--- src/rtl/aes_round_engine.sv ---
// ---------------------------------------------------------------------------
// aes_round_engine
//   Iterative AES-128 encryption datapath. One round is processed per pass
//   through K_REQ -> K_CAP -> S_REQ. Round keys come from an external
//   key-expansion store and SubBytes is done by an external S-box unit.
//   ShiftRows, MixColumns and AddRoundKey are done locally.
//
// Ports
//   clk        in   single clock, all state updates on posedge
//   rst        in   asynchronous, active-high reset
//   start      in   request to encrypt pt_in (only looked at in IDLE)
//   pt_in      in   128-bit plaintext, byte0 = [127:120], column-major
//   key_done   in   round keys 0..NR are valid in the key store
//   key_rd_en  out  one-cycle round-key read strobe
//   key_addr   out  round-key index 0..NR
//   rk_in      in   round key, valid the cycle after key_rd_en
//   sb_rd_en   out  S-box request, held until sb_done
//   sb_in      out  state bytes to substitute
//   sb_out     in   substituted bytes, same byte order as sb_in
//   sb_done    in   sb_out valid this cycle
//   busy       out  high in every state except IDLE
//   done       out  one-cycle pulse, ct_out valid
//   ct_out     out  ciphertext, held until the next done or reset
// ---------------------------------------------------------------------------
module aes_round_engine #(
  parameter int NR = 10
) (
  input  logic         clk,
  input  logic         rst,
  input  logic         start,
  input  logic [127:0] pt_in,
  input  logic         key_done,
  output logic         key_rd_en,
  output logic [3:0]   key_addr,
  input  logic [127:0] rk_in,
  output logic         sb_rd_en,
  output logic [127:0] sb_in,
  input  logic [127:0] sb_out,
  input  logic         sb_done,
  output logic         busy,
  output logic         done,
  output logic [127:0] ct_out
);

  localparam logic [2:0] IDLE  = 3'd0;
  localparam logic [2:0] K_REQ = 3'd1;
  localparam logic [2:0] K_CAP = 3'd2;
  localparam logic [2:0] S_REQ = 3'd3;
  localparam logic [2:0] DONE  = 3'd4;

  localparam logic [3:0] LAST_ROUND = 4'(NR);

  logic [2:0]   fsm_q,   fsm_d;
  logic [3:0]   round_q, round_d;
  logic [127:0] state_q, state_d;
  logic [127:0] ct_q,    ct_d;
  logic         done_q,  done_d;

  // Multiply a GF(2^8) element by x, reducing with 0x11B.
  function automatic logic [7:0] xtime(input logic [7:0] b);
    xtime = {b[6:0], 1'b0} ^ (b[7] ? 8'h1b : 8'h00);
  endfunction

  // Byte (row r, column c) lives at index 4*c + r, counted from the MSB.
  // Row r is rotated left by r byte positions.
  function automatic logic [127:0] shift_rows(input logic [127:0] s);
    logic [127:0] res;
    res = '0;
    for (int c = 0; c < 4; c++) begin
      for (int r = 0; r < 4; r++) begin
        res[127-8*(4*c+r) -: 8] = s[127-8*(4*((c+r)%4)+r) -: 8];
      end
    end
    return res;
  endfunction

  // Each column is multiplied by the circulant matrix {02 03 01 01}.
  function automatic logic [127:0] mix_columns(input logic [127:0] s);
    logic [127:0] res;
    logic [7:0]   a0, a1, a2, a3;
    logic [7:0]   b0, b1, b2, b3;
    res = '0;
    for (int c = 0; c < 4; c++) begin
      a0 = s[127-32*c -: 8];
      a1 = s[119-32*c -: 8];
      a2 = s[111-32*c -: 8];
      a3 = s[103-32*c -: 8];
      b0 = xtime(a0);
      b1 = xtime(a1);
      b2 = xtime(a2);
      b3 = xtime(a3);
      res[127-32*c -: 8] = b0 ^ (b1 ^ a1) ^ a2 ^ a3;
      res[119-32*c -: 8] = a0 ^ b1 ^ (b2 ^ a2) ^ a3;
      res[111-32*c -: 8] = a0 ^ a1 ^ b2 ^ (b3 ^ a3);
      res[103-32*c -: 8] = (b0 ^ a0) ^ a1 ^ a2 ^ b3;
    end
    return res;
  endfunction

  // Next-state logic. Round 0 is a bare AddRoundKey; rounds 1..NR-1 apply
  // MixColumns before the key; the last round skips MixColumns. SubBytes and
  // ShiftRows are applied when the S-box answers, so K_CAP always sees a
  // state that has already been through SubBytes/ShiftRows for that round.
  always_comb begin
    fsm_d   = fsm_q;
    round_d = round_q;
    state_d = state_q;
    ct_d    = ct_q;
    done_d  = 1'b0;
    case (fsm_q)
      IDLE: begin
        if (start && key_done) begin
          state_d = pt_in;
          round_d = 4'd0;
          fsm_d   = K_REQ;
        end
      end
      K_REQ: begin
        fsm_d = K_CAP;
      end
      K_CAP: begin
        if (round_q == 4'd0) begin
          state_d = state_q ^ rk_in;
          round_d = 4'd1;
          fsm_d   = S_REQ;
        end else if (round_q == LAST_ROUND) begin
          state_d = state_q ^ rk_in;
          fsm_d   = DONE;
        end else begin
          state_d = mix_columns(state_q) ^ rk_in;
          round_d = round_q + 4'd1;
          fsm_d   = S_REQ;
        end
      end
      S_REQ: begin
        if (sb_done) begin
          state_d = shift_rows(sb_out);
          fsm_d   = K_REQ;
        end
      end
      DONE: begin
        ct_d   = state_q;
        done_d = 1'b1;
        fsm_d  = IDLE;
      end
      default: begin
        fsm_d = IDLE;
      end
    endcase
  end

  // State registers; reset clears everything so outputs are zero at once.
  always_ff @(posedge clk or posedge rst) begin
    if (rst) begin
      fsm_q   <= IDLE;
      round_q <= 4'd0;
      state_q <= '0;
      ct_q    <= '0;
      done_q  <= 1'b0;
    end else begin
      fsm_q   <= fsm_d;
      round_q <= round_d;
      state_q <= state_d;
      ct_q    <= ct_d;
      done_q  <= done_d;
    end
  end

  // Strobes are decoded from the state, so they can never overlap and drop
  // in the cycle right after the state is left.
  assign key_rd_en = (fsm_q == K_REQ);
  assign key_addr  = key_rd_en ? round_q : 4'd0;
  assign sb_rd_en  = (fsm_q == S_REQ);
  assign sb_in     = sb_rd_en ? state_q : '0;
  assign busy      = (fsm_q != IDLE);
  assign done      = done_q;
  assign ct_out    = ct_q;

endmodule
--- config.mk ---
export PLATFORM = ihp-sg13g2
export DESIGN_NAME = aes_round_engine
export DESIGN_NICKNAME = d
export VERILOG_FILES = /design/src/rtl/aes_round_engine.sv
export SDC_FILE = /design/constraint.sdc
export NUM_CORES = 1
export LEC_CHECK = 0
export BUFFER_PORTS_ARGS = -buffer_cell sg13g2_buf_2
export CAP_MARGIN = 20
export CORE_MARGIN = 25
export CORE_UTILIZATION = 55
export DETAILED_ROUTE_END_ITERATION = 6
export PLACE_DENSITY = 0.88
export RECOVER_POWER = 25
export SYNTH_ARGS = -nofsm -noshare
export SYNTH_HDL_FRONTEND = slang
export SYNTH_SLANG_ARGS = --single-unit
--- constraint.sdc ---
create_clock -name clk -period 6.9 [get_ports clk]
set_input_delay 1.38 -clock clk [delete_from_list [all_inputs] [get_ports clk]]
set_output_delay 1.38 -clock clk [all_outputs]
set_load 0.1 [all_outputs]
== Yosys cells after proc, flatten, opt, wreduce, memory -nomap -nowiden ==
Cells that the tools add are included.

* Output and inout bits: 264
* Word-level logic and storage cells: 138
* Flip-flop bits (word level): 264
* Input bits: 389

* Reduce and logical (&&, ||, !) cells: 9
* Mux-type cells: 33
* $add $sub $neg: 1
* Equal/unequal tests: 8
* Bitwise gates (word level): 82

{| class="wikitable"
|+ Operators with widths
! operator !! count
|-
| 2-to-1 mux 128 bit || 5
|-
| XOR 8 bit || 64
|-
| one-hot mux 128 bit (3 select lines) || 1
|-
| XOR 128 bit || 2
|-
| XOR 8 x 5 -> 8 bit || 16
|-
| 2-to-1 mux 5 bit || 16
|-
| 2-to-1 mux 4 bit || 4
|-
| 2-to-1 mux 3 bit || 4
|-
| one-hot mux 3 bit (4 select lines) || 1
|-
| one-hot mux 4 bit (2 select lines) || 1
|-
| equality test 3 x 2 -> 1 bit (second input constant) || 2
|-
| AND reduction 3 bit || 2
|-
| nonzero test 3 bit || 2
|-
| adder 4 x 1 -> 4 bit (second input constant) || 1
|-
| equality test 4 bit (second input constant) || 1
|-
| logical NOT 4 bit || 1
|-
| equality test 3 x 1 -> 1 bit (second input constant) || 1
|-
| equality test 3 bit (second input constant) || 1
|-
| logical NOT 3 bit || 1
|-
| != test 3 bit (second input constant) || 1
|-
| != test 2 x 1 -> 1 bit (second input constant) || 1
|-
| != test 2 bit (second input constant) || 1
|-
| AND reduction 2 bit || 1
|-
| nonzero test 2 bit || 1
|-
| 2 further kinds || 2
|}

== Longest topological paths before layout ==
* Depth in word-level cells: 10
* Mapped depth: 11

== Worst setup path before layout ==
No wires, ideal clock.

* Kind: register to output
* From: reg fsm_q[0]
* To: out key_addr[0]
* Path buffers: 2
* Data arrival time: 1.935 ns
* Cell stages (with the launch flop): 6
* Setup slack: 3.585 ns
* Path through: dfrbpq_1 buf_8 inv_4 buf_8 nor3_1 and2_1

* Longest elaborated chain between the ends: 2

{| class="wikitable"
|+ RTL lines
! element !! line !! RTL
|-
| start, declared || 53 || <nowiki>logic [2:0] fsm_q, fsm_d;</nowiki>
|-
| start signal, assigned || 161 || <nowiki>fsm_q <= fsm_d;</nowiki>
|-
| equality test 3 x 1 -> 1 bit || 171 || <nowiki>assign key_rd_en = (fsm_q == K_REQ);</nowiki>
|-
| via key_rd_en || 33 || <nowiki>output logic key_rd_en,</nowiki>
|-
| 2-to-1 mux 4 bit || 172 || <nowiki>assign key_addr = key_rd_en ? round_q : 4'd0;</nowiki>
|-
| end, declared || 34 || <nowiki>output logic [3:0] key_addr,</nowiki>
|}

The timed path passes the listed nets, and every way through them passes these cells.

== Final worst setup path ==
* From: reg fsm_q[2]
* To: out sb_in[77]

* Longest elaborated chain between the ends: 2

{| class="wikitable"
|+ RTL lines
! element !! line !! RTL
|-
| equality test 3 x 2 -> 1 bit || 173 || <nowiki>assign sb_rd_en = (fsm_q == S_REQ);</nowiki>
|-
| 2-to-1 mux 128 bit || 174 || <nowiki>assign sb_in = sb_rd_en ? state_q : '0;</nowiki>
|-
| end, declared || 37 || <nowiki>output logic [127:0] sb_in,</nowiki>
|}

No other way between the ends.

==> impl_summary.txt <==
----------------------------------------------------
[Status]
  Result of the run ... finished clean

[Synth]
  Synthesized area divided by synthesized cell count ... around 16 µm²
  Synth top area cells ... sg13g2_dfrbpq_1 35%, sg13g2_xnor2_1 17%, sg13g2_mux2_1 6.2%, sg13g2_a21oi_1 6.1%, sg13g2_o21ai_1 5.4%
  Net count after synthesis ... approximately 2,800
  Register bit total from synthesis ... between 200 and 300
  Portion of synthesized cell area occupied by the leading cell type ... 34.99%
  Dominant synthesized flop cell ... sg13g2_dfrbpq_1
  Yosys warning total ... 1
  Post-synthesis cell type with the largest combined area ... sg13g2_dfrbpq_1
  Cells after Synth ... roughly 2,400
  Count of unique library cells instantiated by Yosys ... 36
  Post-synthesis instance area ... around 0.037 mm²
  Post-synthesis sequential area ratio ... between 30% and 40%

[Critical path]
  Start-to-end type of the worst setup path ... flip-flop to output port
  Critical path endpoint category ... output port
  Path depth of the worst reg2reg path ... 14
  Arrival time of data at the critical path endpoint ... between 2000 and 3000 ps
  Critical Path Start Type ... flip-flop
  Critical path required time ... about 5500 ps
  Crit Path Max Fanout ... 8

[Placement]
  RePlAce Congestion ... 0.6161
  Count of buffers from port buffering ... 652
  Post-detail-place hpwl ... roughly 93 mm

[STA]
  Worst slew margin relative to its limit ... between 70% and 80%
  Final min period ... 3936 ps
  Number of endpoints with negative hold slack in the final report ... 0
  Setup repair after global routing missed its margin ... false
  Final setup violation count ... 0
  Max-fanout violation count ... 0
  Fin Clk Skew ... ~11 ps
  Slew of the pin with the lowest slew margin ... slightly above 500 ps
  Max-slew violation count ... 0
  Max Clk Rate ... between 0.2 and 0.3 GHz
  Total Neg Setup Slack ... 0 ps
  Final cycle utilization of the critical path ... 57.04%

[Cells and area]
  Combined area of the multi-input logic cells ... roughly 0.02 mm²
  Post-layout nets ... roughly 3,400
  Diode count ... 0
  Fraction of final layout cells sized beyond drive strength 1 ... a little under a quarter
  Leading cell type in the layout, fill and taps excluded ... sg13g2_buf_2
  Storage element area ... ~0.013 mm²
  Post-route core utilization ... around 65%
  Number of filler instances in the final layout ... roughly 3,200
  Leading cell types in the layout, fill and taps excluded ... 650 x sg13g2_buf_2, 442 x sg13g2_xnor2_1, 265 x sg13g2_buf_1, 264 x sg13g2_dfrbpq_1, 248 x sg13g2_a21oi_1
  P&R area growth vs syn ... 17.54%

[Pwr]
  Cell-internal power ... a little over 7 mW
  Switch Pwr ... 6.810 mW
  Switching power share of the total ... 48.57%
  Overall power after layout ... 14.02 mW
  Leakage power figure ... roughly 1800 nW
  Peak VDD IR ... between 0.005 and 0.006 V
  Logic pwr share ... around 63%
  Fraction of power consumed by the clock network ... between 10% and 20%
  Sequential share of power ... between 20% and 30%
  Power density normalized to cell area ... approximately 320 mW/mm²

[Floorplanning]
  Core outline area ... roughly 0.067 mm²
  Die height ... 309.3 µm
  Die ar. ... ~0.096 mm²
  Number of cell rows ... just under 70
  Ports placed on the boundary ... around 650
  Total number of tap cells ... 0
  Width of the die ... between 300 and 400 µm
  Starting density of the core ... between 50 and 60%

[Detailed routing]
  Detailed Route Iter0 Violations ... around 1,800
  Antenna-violating nets left ... 0
  Count of vias placed by the detailed router ... 19,930
  WL Metal4 ... 7.833 mm
  Per-cell routed wire length ... ~37 µm
  Detailed Route WL ... 113.0 mm
  Detailed-routing iteration count for the pre-antenna-repair pass ... 5
  DRT Metal2 WL ... ~56 mm
  Residual DRC ... 0
  Via/cell ratio ... between 6 and 7
  Sum of Metal3 wire segment lengths after detailed routing ... around 49 mm

[Global routing]
  Maximum number of pins on one net before global-route repair ... 9
  Number of antenna violations at the first check in global routing ... 0
  Global route total overflow ... 0
  Global Route Usage Sum ... 14.84%
  Via count of the first global-routing pass ... 19,450
  Wire length of the first global-routing pass ... around 160 mm

[Run]
  Maximum Capacitance Violations ... 0

[Clock tree]
  Worst-skew pair later-pin latency ... a little over 300 ps
  Clock Tree Root ... sg13g2_buf_8
  Maximum buffer depth of the clock tree ... 3
  Number of H-tree levels ... 3
  TritonCTS clock tree ... done
  Clock sink count ... approximately 260
  Clock Pin Slew Worst Setup and Hold Paths ... about 30 ps
  CTS Hold Bufs ... 0
  Total CTS buffers ... 42
  Number of gates resized after CTS ... 0
  Setup Buffers After CTS ... 0

[Hold path]
  Worst min-delay path class ... flip-flop to flip-flop
  Hold Crit Depth ... 2

----------------------------------------------------
## cell type report
type	instances	area share, %
inverters	19	0.2505
repair buffers	915	18.00
flip-flops and latches	264	29.76
multi-input cells	1801	47.33
clock buffers	49	4.664
## power groups by stage
stage,clock network [mW],registers [mW],logic [mW]
detailed placement,0,3.73,8.68
global placement,0,3.70,8.42
CTS,1.42,3.72,8.75
global route,1.48,3.81,9.41
floorplan,0,3.88,6.96
finish,1.42,3.74,8.86
## cells in the mapped netlist, drive strengths merged (2+ instances only)
| library cell | count |
|---|---|
| and2 | 129 |
| buf | 291 |
| nand4 | 4 |
| mux2 | 128 |
| nor2b | 27 |
| xor2 | 127 |
| a21oi | 265 |
| a22oi | 30 |
| nor4 | 2 |
| nand2b | 4 |
| o21ai | 221 |
| nand2 | 194 |
| xnor2 | 442 |
| inv | 19 |
| nor2 | 46 |
| nand3 | 116 |
| a221oi | 8 |
| nor3 | 7 |
| dfrbpq | 264 |
| and3 | 24 |
| a21o | 23 |
## state kept, by name, summed over array words and instances (netlist names)
register / cells
round_q: 4
done: 1
state_q: 128
fsm_q: 3
ct_out: 128
## worst max-delay path, stage by stage (launching register included)
cell and delay [ps]:
sg13g2_dfrbpq_1 230, sg13g2_nand2b_1 240, sg13g2_nor2_1 130, sg13g2_buf_1 230
sg13g2_buf_1 200, sg13g2_buf_1 200, sg13g2_buf_1 180, sg13g2_buf_1 140
sg13g2_buf_1 130, sg13g2_buf_1 190, sg13g2_and2_1 140, sg13g2_buf_2 220
## cells by family (layout without fill, tap and decap cells)
logic type                count (synthesis)  after routing  share of synthesized area [%]
DFF                                     264            264                          34.99
muxes                                   128            128                          6.287
and+or+nand+nor                         557            557                          12.84
AOI/OAI and AO/OA                       547            547                          14.16
buffers and inverters                   310            983                          9.379
xor gates and xnor gates                569            569                          22.34
## final timing paths
path                       slack (ps)          end      start
setup / recovery                 2960    sb_in[77]   fsm_q[2]
hold / removal                    290    ct_out[9]  ct_out[9]
setup reg to reg                 4340  state_q[68]   fsm_q[0]
hold reg to reg                   290    ct_out[9]  ct_out[9]
max in group asynchronous        4020   ct_out[16]        rst
min in group asynchronous        1440  state_q[75]        rst
## through the flow
step	hold WS, ps	area (µm²)	instances	worst slack (ps)
2_1_floorplan	324.7	36970	2375	853.5
6_report	289.2	43450	3048	2964
5_1_grt	305.9	43450	3048	2772
4_1_cts	287.4	43470	3048	2997
3_5_place_dp	276.5	41440	2999	3224
3_3_place_gp	274.8	41440	2999	3362
## per-layer routing
metal / vias to the layer above / part of all wire [%] / global-route usage [%]
Metal1: 9386 / - / -
Metal5: - / 0.15 / 0.06857
Metal3: 1081 / 43 / 22.78
Metal2: 9452 / 50 / 37.31
Metal4: 10 / 6.9 / 0.7413
(Power assumes the default switching activity.)
